==> src/rtl/dmem_pkg.sv <==
// Shared definitions for the data-memory access controller:
// access-type encodings, FSM states and access-size decoding.
package dmem_pkg;

    // bit3 = write, bits[2:0] select size and signedness
    localparam logic [3:0] RW_LB  = 4'b0000;
    localparam logic [3:0] RW_LH  = 4'b0001;
    localparam logic [3:0] RW_LW  = 4'b0010;
    localparam logic [3:0] RW_LBU = 4'b0100;
    localparam logic [3:0] RW_LHU = 4'b0101;
    localparam logic [3:0] RW_SB  = 4'b1000;
    localparam logic [3:0] RW_SH  = 4'b1001;
    localparam logic [3:0] RW_SW  = 4'b1010;

    typedef enum logic [1:0] {
        ST_IDLE,
        ST_REQ,
        ST_DONE
    } state_t;

    typedef enum logic [1:0] {
        SZ_BYTE,
        SZ_HALF,
        SZ_WORD
    } size_t;

    // Any code with bit1 set is treated as a word so stray encodings stay harmless
    function automatic size_t decode_size(input logic [1:0] sz);
        if (sz[1]) begin
            return SZ_WORD;
        end else if (sz[0]) begin
            return SZ_HALF;
        end else begin
            return SZ_BYTE;
        end
    endfunction

endpackage

==> src/rtl/dmem_access_ctrl_if.sv <==
// Bundle of pipeline-side and memory-side signals of the access controller.
// The controller uses the slave view; the pipeline/memory environment uses master.
interface dmem_access_ctrl_if;

    logic        mem_valid_i;
    logic [3:0]  rw_sel_i;
    logic [31:0] addr_i;
    logic [31:0] wdata_i;
    logic        busywait_o;
    logic [31:0] rdata_o;
    logic        rdata_valid_o;
    logic        misalign_o;
    logic        timeout_o;
    logic        mem_req_o;
    logic        mem_we_o;
    logic [31:0] mem_addr_o;
    logic [3:0]  mem_be_o;
    logic [31:0] mem_wdata_o;
    logic        mem_ack_i;
    logic [31:0] mem_rdata_i;

    modport slave (
        input  mem_valid_i, rw_sel_i, addr_i, wdata_i, mem_ack_i, mem_rdata_i,
        output busywait_o, rdata_o, rdata_valid_o, misalign_o, timeout_o,
        output mem_req_o, mem_we_o, mem_addr_o, mem_be_o, mem_wdata_o
    );

    modport master (
        output mem_valid_i, rw_sel_i, addr_i, wdata_i, mem_ack_i, mem_rdata_i,
        input  busywait_o, rdata_o, rdata_valid_o, misalign_o, timeout_o,
        input  mem_req_o, mem_we_o, mem_addr_o, mem_be_o, mem_wdata_o
    );

endinterface

==> src/rtl/dmem_lane_align.sv <==
// Byte-lane handling: byte enables, store-data alignment, misalignment detection
// for the incoming access, and lane extraction plus extension of returned load data.
module dmem_lane_align
    import dmem_pkg::*;
(
    input  logic [2:0]  acc_type,
    input  logic [1:0]  acc_offset,
    input  logic [31:0] acc_data,
    output logic [3:0]  be,
    output logic [31:0] lane_data,
    output logic        misalign,
    input  logic [2:0]  ld_type,
    input  logic [1:0]  ld_offset,
    input  logic [31:0] ld_word,
    output logic [31:0] ld_data
);

    size_t       acc_size;
    size_t       ld_size;
    logic [7:0]  byte_lane;
    logic [15:0] half_lane;

    always_comb begin
        acc_size  = decode_size(acc_type[1:0]);
        be        = 4'b0000;
        misalign  = 1'b0;
        lane_data = acc_data << {acc_offset, 3'b000};
        case (acc_size)
            SZ_BYTE: be = 4'b0001 << acc_offset;
            SZ_HALF: begin
                be       = 4'b0011 << acc_offset;
                misalign = acc_offset[0];
            end
            default: begin
                be       = 4'b1111;
                misalign = |acc_offset;
            end
        endcase
    end

    // ld_type bit2 set means zero-extend, clear means sign-extend
    always_comb begin
        ld_size   = decode_size(ld_type[1:0]);
        byte_lane = ld_word[{ld_offset, 3'b000} +: 8];
        half_lane = ld_word[{ld_offset[1], 4'b0000} +: 16];
        case (ld_size)
            SZ_BYTE: ld_data = ld_type[2] ? {24'h000000, byte_lane}
                                          : {{24{byte_lane[7]}}, byte_lane};
            SZ_HALF: ld_data = ld_type[2] ? {16'h0000, half_lane}
                                          : {{16{half_lane[15]}}, half_lane};
            default: ld_data = ld_word;
        endcase
    end

endmodule

==> src/rtl/dmem_access_ctrl.sv <==
// Sequences one data-memory access per load/store held in EX/MEM, stalling the
// pipeline via busywait until the access completes, times out or is rejected.
module dmem_access_ctrl
    import dmem_pkg::*;
#(
    parameter int TIMEOUT_CYCLES = 64,
    parameter int CNT_W          = 7
) (
    input logic               clk_i,
    input logic               rst_i,
    dmem_access_ctrl_if.slave bus
);

    localparam logic [CNT_W-1:0] CNT_LAST = CNT_W'(TIMEOUT_CYCLES - 1);

    state_t           state;
    logic [CNT_W-1:0] cnt;
    logic [2:0]       lat_type;
    logic [1:0]       lat_offset;
    logic             req_q;
    logic             we_q;
    logic [31:0]      addr_q;
    logic [3:0]       be_q;
    logic [31:0]      wdata_q;
    logic [31:0]      rdata_q;
    logic             rdata_valid_q;
    logic             misalign_q;
    logic             timeout_q;

    logic [3:0]       acc_be;
    logic [31:0]      acc_wdata;
    logic             acc_misalign;
    logic [31:0]      ld_data;

    // Load extraction uses the latched type/offset so the live pipeline inputs may change
    dmem_lane_align u_align (
        .acc_type   (bus.rw_sel_i[2:0]),
        .acc_offset (bus.addr_i[1:0]),
        .acc_data   (bus.wdata_i),
        .be         (acc_be),
        .lane_data  (acc_wdata),
        .misalign   (acc_misalign),
        .ld_type    (lat_type),
        .ld_offset  (lat_offset),
        .ld_word    (bus.mem_rdata_i),
        .ld_data    (ld_data)
    );

    always_ff @(posedge clk_i or negedge rst_i) begin
        if (!rst_i) begin
            state         <= ST_IDLE;
            cnt           <= '0;
            lat_type      <= '0;
            lat_offset    <= '0;
            req_q         <= 1'b0;
            we_q          <= 1'b0;
            addr_q        <= '0;
            be_q          <= '0;
            wdata_q       <= '0;
            rdata_q       <= '0;
            rdata_valid_q <= 1'b0;
            misalign_q    <= 1'b0;
            timeout_q     <= 1'b0;
        end else begin
            rdata_valid_q <= 1'b0;
            misalign_q    <= 1'b0;
            timeout_q     <= 1'b0;
            case (state)
                ST_IDLE: begin
                    if (bus.mem_valid_i) begin
                        if (acc_misalign) begin
                            misalign_q <= 1'b1;
                        end else begin
                            state      <= ST_REQ;
                            cnt        <= '0;
                            req_q      <= 1'b1;
                            we_q       <= bus.rw_sel_i[3];
                            addr_q     <= {bus.addr_i[31:2], 2'b00};
                            be_q       <= acc_be;
                            wdata_q    <= acc_wdata;
                            lat_type   <= bus.rw_sel_i[2:0];
                            lat_offset <= bus.addr_i[1:0];
                        end
                    end
                end
                ST_REQ: begin
                    // An ack in the final allowed cycle still completes normally
                    if (bus.mem_ack_i) begin
                        state <= ST_DONE;
                        req_q <= 1'b0;
                        if (!we_q) begin
                            rdata_q       <= ld_data;
                            rdata_valid_q <= 1'b1;
                        end
                    end else if (cnt == CNT_LAST) begin
                        state     <= ST_DONE;
                        req_q     <= 1'b0;
                        timeout_q <= 1'b1;
                        rdata_q   <= '0;
                    end else begin
                        cnt <= cnt + CNT_W'(1);
                    end
                end
                ST_DONE: state <= ST_IDLE;
                default: state <= ST_IDLE;
            endcase
        end
    end

    // DONE drops busywait for one cycle so the held instruction leaves EX/MEM
    assign bus.busywait_o    = rst_i & ((state == ST_REQ) |
                               ((state == ST_IDLE) & bus.mem_valid_i & ~acc_misalign));
    assign bus.rdata_o       = rdata_q;
    assign bus.rdata_valid_o = rdata_valid_q;
    assign bus.misalign_o    = misalign_q;
    assign bus.timeout_o     = timeout_q;
    assign bus.mem_req_o     = req_q;
    assign bus.mem_we_o      = we_q;
    assign bus.mem_addr_o    = addr_q;
    assign bus.mem_be_o      = be_q;
    assign bus.mem_wdata_o   = wdata_q;

endmodule

==> src/flat_wrapper.sv <==
// flat-port wrapper written by rule: the top's interface ports become plain ports
module dmem_access_ctrl_flat import dmem_pkg::*;
#(
    parameter int TIMEOUT_CYCLES = 64,
    parameter int CNT_W          = 7
)
  (clk_i, rst_i, bus_mem_valid_i, bus_rw_sel_i, bus_addr_i, bus_wdata_i, bus_mem_ack_i, bus_mem_rdata_i, bus_busywait_o, bus_rdata_o, bus_rdata_valid_o, bus_misalign_o, bus_timeout_o, bus_mem_req_o, bus_mem_we_o, bus_mem_addr_o, bus_mem_be_o, bus_mem_wdata_o);
  dmem_access_ctrl_if bus_i ();
  input logic clk_i;
  input logic rst_i;
  input wire logic [$bits(bus_i.mem_valid_i)-1:0] bus_mem_valid_i;
  input wire logic [$bits(bus_i.rw_sel_i)-1:0] bus_rw_sel_i;
  input wire logic [$bits(bus_i.addr_i)-1:0] bus_addr_i;
  input wire logic [$bits(bus_i.wdata_i)-1:0] bus_wdata_i;
  input wire logic [$bits(bus_i.mem_ack_i)-1:0] bus_mem_ack_i;
  input wire logic [$bits(bus_i.mem_rdata_i)-1:0] bus_mem_rdata_i;
  output wire logic [$bits(bus_i.busywait_o)-1:0] bus_busywait_o;
  output wire logic [$bits(bus_i.rdata_o)-1:0] bus_rdata_o;
  output wire logic [$bits(bus_i.rdata_valid_o)-1:0] bus_rdata_valid_o;
  output wire logic [$bits(bus_i.misalign_o)-1:0] bus_misalign_o;
  output wire logic [$bits(bus_i.timeout_o)-1:0] bus_timeout_o;
  output wire logic [$bits(bus_i.mem_req_o)-1:0] bus_mem_req_o;
  output wire logic [$bits(bus_i.mem_we_o)-1:0] bus_mem_we_o;
  output wire logic [$bits(bus_i.mem_addr_o)-1:0] bus_mem_addr_o;
  output wire logic [$bits(bus_i.mem_be_o)-1:0] bus_mem_be_o;
  output wire logic [$bits(bus_i.mem_wdata_o)-1:0] bus_mem_wdata_o;
  assign bus_i.mem_valid_i = bus_mem_valid_i;
  assign bus_i.rw_sel_i = bus_rw_sel_i;
  assign bus_i.addr_i = bus_addr_i;
  assign bus_i.wdata_i = bus_wdata_i;
  assign bus_i.mem_ack_i = bus_mem_ack_i;
  assign bus_i.mem_rdata_i = bus_mem_rdata_i;
  assign bus_busywait_o = bus_i.busywait_o;
  assign bus_rdata_o = bus_i.rdata_o;
  assign bus_rdata_valid_o = bus_i.rdata_valid_o;
  assign bus_misalign_o = bus_i.misalign_o;
  assign bus_timeout_o = bus_i.timeout_o;
  assign bus_mem_req_o = bus_i.mem_req_o;
  assign bus_mem_we_o = bus_i.mem_we_o;
  assign bus_mem_addr_o = bus_i.mem_addr_o;
  assign bus_mem_be_o = bus_i.mem_be_o;
  assign bus_mem_wdata_o = bus_i.mem_wdata_o;
  dmem_access_ctrl #(.TIMEOUT_CYCLES(TIMEOUT_CYCLES), .CNT_W(CNT_W)) u_core (.clk_i(clk_i), .rst_i(rst_i), .bus(bus_i));
endmodule
==> config.mk <==
export PLATFORM = asap7
export DESIGN_NAME = dmem_access_ctrl_flat
export DESIGN_NICKNAME = d
export VERILOG_FILES = /design/src/rtl/dmem_pkg.sv /design/src/rtl/dmem_access_ctrl_if.sv /design/src/rtl/dmem_lane_align.sv /design/src/rtl/dmem_access_ctrl.sv /design/src/flat_wrapper.sv
export SDC_FILE = /design/constraint.sdc
export NUM_CORES = 1
export LEC_CHECK = 0
export BUFFER_PORTS_ARGS = -buffer_cell BUFx4_ASAP7_75t_R
export CORE_MARGIN = 2.5
export CORE_UTILIZATION = 35
export CORNER = BC
export DETAILED_ROUTE_END_ITERATION = 8
export PLACE_DENSITY = 0.72
export SYNTH_ARGS = -nofsm -noshare
export SYNTH_HDL_FRONTEND = slang
export SYNTH_SLANG_ARGS = --single-unit
==> constraint.sdc <==
# times in ps, capacitances in fF
create_clock -name clk_i -period 250 [get_ports clk_i]
set_input_delay 62.5 -clock clk_i [delete_from_list [all_inputs] [get_ports clk_i]]
set_output_delay 62.5 -clock clk_i [all_outputs]
set_load 1 [all_outputs]
==> results of run 1 <==
state kept, by name, indices dropped and copies added, names as in the netlist, 2 cells and up:
name                    count
u_core.bus.mem_wdata_o     32
u_core.bus.mem_be_o         4
u_core.lat_offset           2
u_core.cnt                  7
u_core.bus.rdata_o         32
u_core.state                2
u_core.bus.mem_addr_o      30
u_core.lat_type             3
final cells by class:
class	instances	area share [%]
tie	119	4.203
clock buffer	24	3.850
sequential	117	35.82
inverter	119	4.215
timing repair buffer	228	18.82
multi-input combinational	367	29.99
clock inverter	6	0.3768
tap	116	2.732
per-layer routing:
layer,GRT usage [%],wire length [microns]
M2,14.71,910
M3,12.22,1134
M4,5.531,467
M5,3.065,176
M6,0,0
M7,0,0
cells in the mapped netlist (2+ instances only):
master	count
INVx1	118
AO21x1	117
DFFASRHQNx1	117
AND2x2	75
BUFx2	40
AO221x1	33
AND3x1	24
OA21x2	24
AO32x1	18
AO22x1	14
OA211x2	10
OR2x2	10
OR3x1	10
NAND2x1	6
AO222x2	5
AOI21x1	5
BUFx6f	5
NOR2x1	5
OAI21x1	4
BUFx3	3
AOI211x1	2
logic make-up (layout without fill, tap and decap cells):
family / Yosys count / in the layout
simple gates: 135 / 135
flops: 117 / 117
other cells: 2 / 119
compound gates: 232 / 232
buf+inv: 167 / 377
worst min-delay path by stage:
stage and end:
2_1_floorplan u_core.cnt[6], 3_3_place_gp u_core.cnt[6], 3_5_place_dp u_core.cnt[6], 4_1_cts u_core.lat_type[2]
5_1_grt u_core.lat_type[2], 6_report u_core.lat_type[2]
metrics by stage:
step	TNS [ps]	setup WS [ps]	hold slack, ps	total power, mW
floorplan	0	0.5723	36.10	2.349
global placement	0	24.53	37.46	3.064
detailed placement	0	25.16	37.94	3.077
CTS	0	1.987	19.35	3.926
global route	-1.743	-1.743	16.91	4.041
finish	0	3.924	21.26	3.891
what timing repair did:
item	CTS	global route
cloned	0	0
hold endpoints to repair	0	0
resized for setup	1	1
pin swaps	1	1
setup buffers	0	1
setup endpoints to repair	1	1
power breakdown:
group          switching, mW  internal (mW)
clock network          0.307          0.541
logic                  0.795           1.03
registers              0.119           1.10
worst max-delay path: cells and delay by family (launching register included):
kind,cells,cell delay (ps)
AO/OA/AOI/OAI,2,36
flip-flops,1,48
AND/OR/NAND/NOR,1,27
buffers and inverters,1,12
cell usage in the layout (no fill, tap or decap), types with 14 or more instances in the layout:
cell,Yosys,layout
BUFx10,0,16
DFFASRHQNx1,117,117
BUFx4,0,207
TIEHIx1,1,117
AND2x2,75,75
AO21x1,117,117
AO22x1,14,14
AO32x1,18,18
OA21x2,24,24
AO221x1,33,33
INVx1,118,118
AND3x1,24,24
BUFx3,3,16
==> out/qor.yml, run 1 <==
status: "complete, no violations"
reg2reg_from: "u_core.lat_offset[1]"
holdPathStages: 2
synth_fa_ha_area_share_pct: 0
power_density_mw_per_mm2: 31420
n_antenna_cell: 0
synth_area_leaders: "DFFASRHQNx1 49%, AO21x1 11%, AND2x2 7.2%"
dieHeight_microns: 21.10
row_count: 58
reg2regPathDepth: 6
setup_viol: 0
grt_pass1_wl_microns: 3997
tightest_slew_ps: 162.7
skew_ps: 3.447
regArea_sq_um: 44.35
stdcell_area_sq_um: 123.8
die_w_microns: 21.10
drcViolationCount: 0
first_global_vias: 6680
p_leak_nw: 61.77
slowest_delay_ps: 48
fmax_mhz: 4064
crit_chain: "AND3x1 > OA21x2 > OA21x2 > BUFx6f"
place_area_sq_um: 118.5
seq_area_frac_synth_pct: 48.90
synthToLayoutAreaGrowth_pct: 36.52
yosysTopAreaCell: "DFFASRHQNx1"
syn_avg_cell_area_sq_um: 0.1389
clkSinkCount: 117
clockBufferDepth: 2
hold_violations: 0
path_common_cell: "OA21x2"
r2r-end: "u_core.bus.rdata_o[16]"
synth_cell_types: 29
cts.clk_slew.worst_paths_ps: 10
crit_type: "reg -> out"
cts_hold_buf: 0
initial_core_util_pct: 36.11
min-delay-start: "bus_rw_sel_i[2]"
cp.arrival_ps: 184
final_antenna_net_count: 0
reg2reg_slack_ps: 34
synth_cells: 653
dr.pass1.iters: 4
synth-compound-area-share_pct: 27.42
grtUsageTotal_pct: 7.134
grt_start_max_net_pins: 65
critPathCapture: "bus_busywait_o"
numCtsBuffers: 17
insertion_delay_ps: 61
slew_headroom_pct: 49.15
critical_path_peak_fanout: 4
cts_root_buf: "BUFx4"
syn_area_sq_um: 90.70
cp-start-kind: "register"
pin_count: 210
place.gp.congestion: 0.5384
nFillCells: 1335
cts_tree: "built"
yosysWarningCount: 1
crit_start: "u_core.state[1]"
dp_cells: 1065
num-nets-final: 1073
synth_xor_area_share_pct: 0
synth-async-reset-ratio_pct: 100.0
worstSetupEndpointType: "primary output"
synth_comb_area_leader: "compound AO/OA/AOI/OAI gates"
core-area_sq_um: 251.2
ir_drop_uv: 10390
portBuffers: 207
final_util_pct: 49.30
drtIter0Drc: 267
slew_violations: 0
multiInputGateArea_sq_um: 37.14
fin_crit_sh_pct: 98.43
synth_simple_gate_area_share_pct: 13.52
wirelength_microns: 2689
cap_violations: 0
cp_slowest_cell: "DFFASRHQNx1"
fin_cells: 1096
wl_per_cell_microns: 2.453
routed_via_density: 6.798
grt-ovfl-total: 0
synth_flop_cell: "DFFASRHQNx1"
layout-drive-gt1-share_pct: 39.49
die_area_sq_um: 445.1
hold_path_class: "in -> reg"
num_vias: 7451
min_period_ps: 246.1
rsz0062_at_grt: "yes"
htreeDepth: 4
dp_hpwl_microns: 2081
required_ps: 188
yosysTopAreaCellShare_pct: 48.90
ys_seq_elements: 117
Power figures use the tool's default switching activity.
==> run 2: changes to the inputs <==
Settings changed: CORE_UTILIZATION 35 to 32, PLACE_DENSITY 0.72 to 0.68.
==> out/qor.yml, run 2 (synthesized netlist as in run 1, its figures left out) <==
wirelength_microns: 2752
cp_slowest_cell: "DFFASRHQNx1"
layout-drive-gt1-share_pct: 39.74
setup_viol: 0
hold_path_class: "in -> reg"
tightest_slew_ps: 134.7
die_area_sq_um: 476.8
drcViolationCount: 0
final_cell_mix: "207 x BUFx4, 118 x INVx1, 117 x AO21x1, 117 x DFFASRHQNx1, 117 x TIEHIx1"
total_power_mw: 3.893
reg2reg_from: "u_core.lat_offset[1]"
crit_type: "reg -> out"
insertion_delay_ps: 61
n_antenna_cell: 0
final_common_cell: "BUFx4"
wl_per_cell_microns: 2.488
grtUsageTotal_pct: 6.877
cts_root_buf: "BUFx4"
crit_start: "u_core.state[0]"
ir_drop_uv: 7384
critPathBufInv: 1
drtIter0Drc: 230
dr.pass1.iters: 4
p_leak_nw: 62.08
fin_crit_sh_pct: 96.65
pin_count: 210
crit_chain: "AND3x1 > OA21x2 > OA21x2 > BUFx4f"
dieHeight_microns: 21.84
row_count: 61
worstSetupEndpointType: "primary output"
place_area_sq_um: 118.8
htreeDepth: 4
slew_violations: 0
synthToLayoutAreaGrowth_pct: 37.05
cts_hold_buf: 0
final_antenna_net_count: 0
die_w_microns: 21.84
portBuffers: 207
initial_core_util_pct: 32.79
grt_pass1_wl_microns: 4078
hold_violations: 0
place.gp.congestion: 0.5623
power_density_mw_per_mm2: 31320
stdcell_area_sq_um: 124.3
min_period_ps: 241.6
rsz0062_at_grt: "no"
fmax_mhz: 4139
setup-tns-final_ps: 0
num-nets-final: 1075
required_ps: 188
clockBufferDepth: 2
status: "complete, no violations"
dp_hpwl_microns: 2125
core-area_sq_um: 276.6
cap_violations: 0
grt_start_max_net_pins: 75
skew_ps: 3.349
cts_tree: "built"
slew_headroom_pct: 57.90
numCtsBuffers: 17
cp.arrival_ps: 179
grt-ovfl-total: 0
slowest_delay_ps: 45
first_global_vias: 6931
num_vias: 7498
min-delay-start: "bus_rw_sel_i[2]"
cts.clk_slew.worst_paths_ps: 11
path_common_cell: "OA21x2"
critical_path_peak_fanout: 3
cpLargestDelayFamily: "flip-flops"
routed_via_density: 6.779
nFillCells: 1452
clkSinkCount: 117
cp-start-kind: "register"
[run 2: final timing paths]
path                                             end  slack, ps  cells after the start
max                                   bus_busywait_o          8                      4
min                               u_core.lat_type[2]         20                      2
max reg2reg                   u_core.bus.rdata_o[26]         28                      6
min reg2reg                            u_core.cnt[6]         38                      1
max in group asynchronous  u_core.bus.mem_addr_o[10]        181                      2
min in group asynchronous  u_core.bus.mem_addr_o[30]         24                      2
[run 2: worst reg2reg max path: stages, from the launching register on]
cell	delay, ps
DFFASRHQNx1	62
NAND2x2	20
OA21x2	19
AOI211x1	34
BUFx3	34
AO221x1	26
AO32x1	21
[run 2: area by class of cell]
| cell class | count | area (sq um) | area share (%) |
|---|---|---|---|
| Clock buffer | 23 | 4.432 | 3.566 |
| Inverter | 119 | 5.220 | 4.199 |
| Sequential cell | 117 | 44.35 | 35.68 |
| Timing Repair Buffer | 230 | 23.56 | 18.95 |
| Tie cell | 119 | 5.205 | 4.187 |
| Multi-Input combinational cell | 367 | 37.19 | 29.92 |
| Clock inverter | 9 | 0.7873 | 0.6334 |
| Tap cell | 122 | 3.558 | 2.862 |
[run 2: power by group]
part           internal [mW]  total [mW]  switching, mW
Combinational           1.04        1.84          0.798
Clock                  0.510       0.834          0.323
Sequential              1.10        1.22          0.125
Total                   2.65        3.89           1.25
[run 2: repair_timing]
| item | CTS | global route |
|---|---|---|
| gates resized for setup | 2 | 0 |
| setup buffers | 3 | 0 |
| endpoints found under the setup margin | 1 | 0 |
[run 2: routing by layer]
layer | GRT usage, % | routed length, microns | part of all wire, % | vias up
M7 | 0 | 0 | 0 | -
M6 | 0 | 0 | 0 | 0
M5 | 3.337 | 197 | 7.2 | 0
M4 | 5.117 | 446 | 16 | 117
M3 | 11.82 | 1138 | 41 | 566
M2 | 14.00 | 969 | 35 | 4084
M1 | - | - | - | 2731
[run 2: metrics by stage]
| stage | instances | utilization [%] | hold WS [ps] | worst slack [ps] |
|---|---|---|---|---|
| 2_1_floorplan | 770 | - | 36.10 | 0.5723 |
| 3_3_place_gp | 1071 | 42.93 | 37.64 | 24.80 |
| 3_5_place_dp | 1071 | 42.93 | 38.28 | 22.56 |
| 4_1_cts | 1106 | 44.94 | 18.32 | 3.497 |
| 5_1_grt | 1106 | 44.94 | 17.60 | 1.494 |
| 6_report | 1106 | 44.94 | 20.34 | 8.374 |
==> run 3: changes to the inputs <==
Settings changed: PLACE_DENSITY 0.68 to unset, PLACE_DENSITY_LB_ADDON set to 0.1.
==> out/qor.yml, run 3 (synthesized netlist as in run 1, its figures left out) <==
dp_hpwl_microns: 2170
first_global_vias: 6817
grt_util_m4_pct: 4.584
die_w_microns: 21.84
drtIter0Drc: 215
pin_count: 210
worstSetupEndpointType: "primary output"
wirelength_microns: 2830
skew_ps: 3.690
cpLargestDelayFamily: "flip-flops"
clkSinkCount: 117
top_usage_layer: "M2"
fmax_mhz: 4120
portBuffers: 207
dr.pass1.iters: 5
htreeDepth: 4
clockBufferDepth: 2
row_count: 61
hold_violations: 0
final_antenna_net_count: 0
setup_slack_ps: 7.283
rsz0062_at_grt: "yes"
insertion_delay_ps: 62
crit_chain: "INVx1 > AND2x2 > OA21x2 > BUFx6f"
dp_cells: 1071
slew_headroom_pct: 62.11
grt_pass1_wl_microns: 4149
dp_slack_ps: 23.19
cp_slowest_cell: "DFFASRHQNx1"
critPathBufInv: 2
place_area_sq_um: 118.9
routed_via_density: 6.678
die_area_sq_um: 476.8
fin_cells: 1104
status: "complete, no violations"
setup-tns-final_ps: 0
synthToLayoutAreaGrowth_pct: 36.73
min_period_ps: 242.7
num_vias: 7372
stdcell_area_sq_um: 124.0
global_route.usage.m2_pct: 14.52
fin_crit_sh_pct: 97.09
final_util_pct: 44.84
critical_path_peak_fanout: 8
cts_hold_buf: 0
tightest_slew_ps: 121.3
drcViolationCount: 0
cts_root_buf: "BUFx4"
slowest_delay_ps: 46
cts_tree: "built"
hold_path_class: "in -> reg"
layout-drive-gt1-share_pct: 39.61
cap_violations: 0
total_power_mw: 3.862
ir_drop_uv: 5983
numCtsBuffers: 17
core-area_sq_um: 276.6
p_leak_nw: 61.90
final_common_cell: "BUFx4"
grt-ovfl-total: 0
slew_violations: 0
cts.clk_slew.worst_paths_ps: 11
final_cell_mix: "207 x BUFx4, 118 x INVx1, 117 x AO21x1, 117 x DFFASRHQNx1, 117 x TIEHIx1"
reg2reg_slack_ps: 30
power_density_mw_per_mm2: 31140
use_m3_pct: 11.94
num-nets-final: 1073
cp.arrival_ps: 180
wl_per_cell_microns: 2.563
cp-start-kind: "register"
setup_viol: 0
dieHeight_microns: 21.84
hold_slack_ps: 19.98
grt_start_max_net_pins: 74
place.gp.congestion: 0.5466
n_antenna_cell: 0
initial_core_util_pct: 32.79
grtUsageTotal_pct: 7.034
required_ps: 188
crit_type: "reg -> out"
-- run 3: cell count changes in the layout (fill, tap and decap cells not counted) --
cell,delta
INVx5,-1
INVx4,-1
BUFx3,+1
BUFx4f,-1
BUFx12,-1
BUFx24,+1
INVx3,+4
AND2x4,-1
BUFx2,-1
AND2x2,+1
BUFx6f,-3
-- run 3: area by class of cell --
class,count,area (sq um)
timing repair buffer,228,23.53
sequential,117,44.35
multi-input combinational,367,37.14
inverter,119,5.220
fill,1556,152.6
tie,119,5.205
tap,122,3.558
clock inverter,11,0.8894
clock buffer,21,4.126
-- run 3: power breakdown --
group          switching [mW]  internal (mW)  total (mW)
combinational           0.788           1.04        1.83
clock                   0.329          0.481       0.811
sequential              0.128           1.10        1.22
-- run 3: worst paths after layout --
| check | depth (start not counted) | from | endpoint |
|---|---|---|---|
| setup / recovery | 4 | u_core.state[0] | bus_busywait_o |
| max in group asynchronous | 2 | rst_i | u_core.lat_offset[1] |
| min in group asynchronous | 2 | rst_i | u_core.lat_type[2] |
| hold / removal | 2 | bus_rw_sel_i[2] | u_core.lat_type[2] |
| hold reg to reg | 1 | u_core.cnt[6] | u_core.cnt[6] |
| setup reg to reg | 5 | u_core.cnt[0] | u_core.bus.rdata_o[29] |
-- run 3: worst reg2reg max path: stages, from the launching register on --
cell	delay (ps)
DFFASRHQNx1	61
NOR3x1	23
AND5x2	35
AND2x4	18
NOR2x2	26
AO32x1	51
-- run 3: layer usage --
metal / vias to the layer above / routed length (microns)
M6: 0 / 0
M2: 4046 / 1037
M3: 446 / 1185
M1: 2727 / -
M7: - / 0
M5: 6 / 249
M4: 147 / 356
-- run 3: timing repair --
item | 4_1_cts | 5_1_grt
resized for setup | 1 | 1
setup buffers | 1 | 0
endpoints found under the setup margin | 1 | 1
pin swaps | 1 | 0
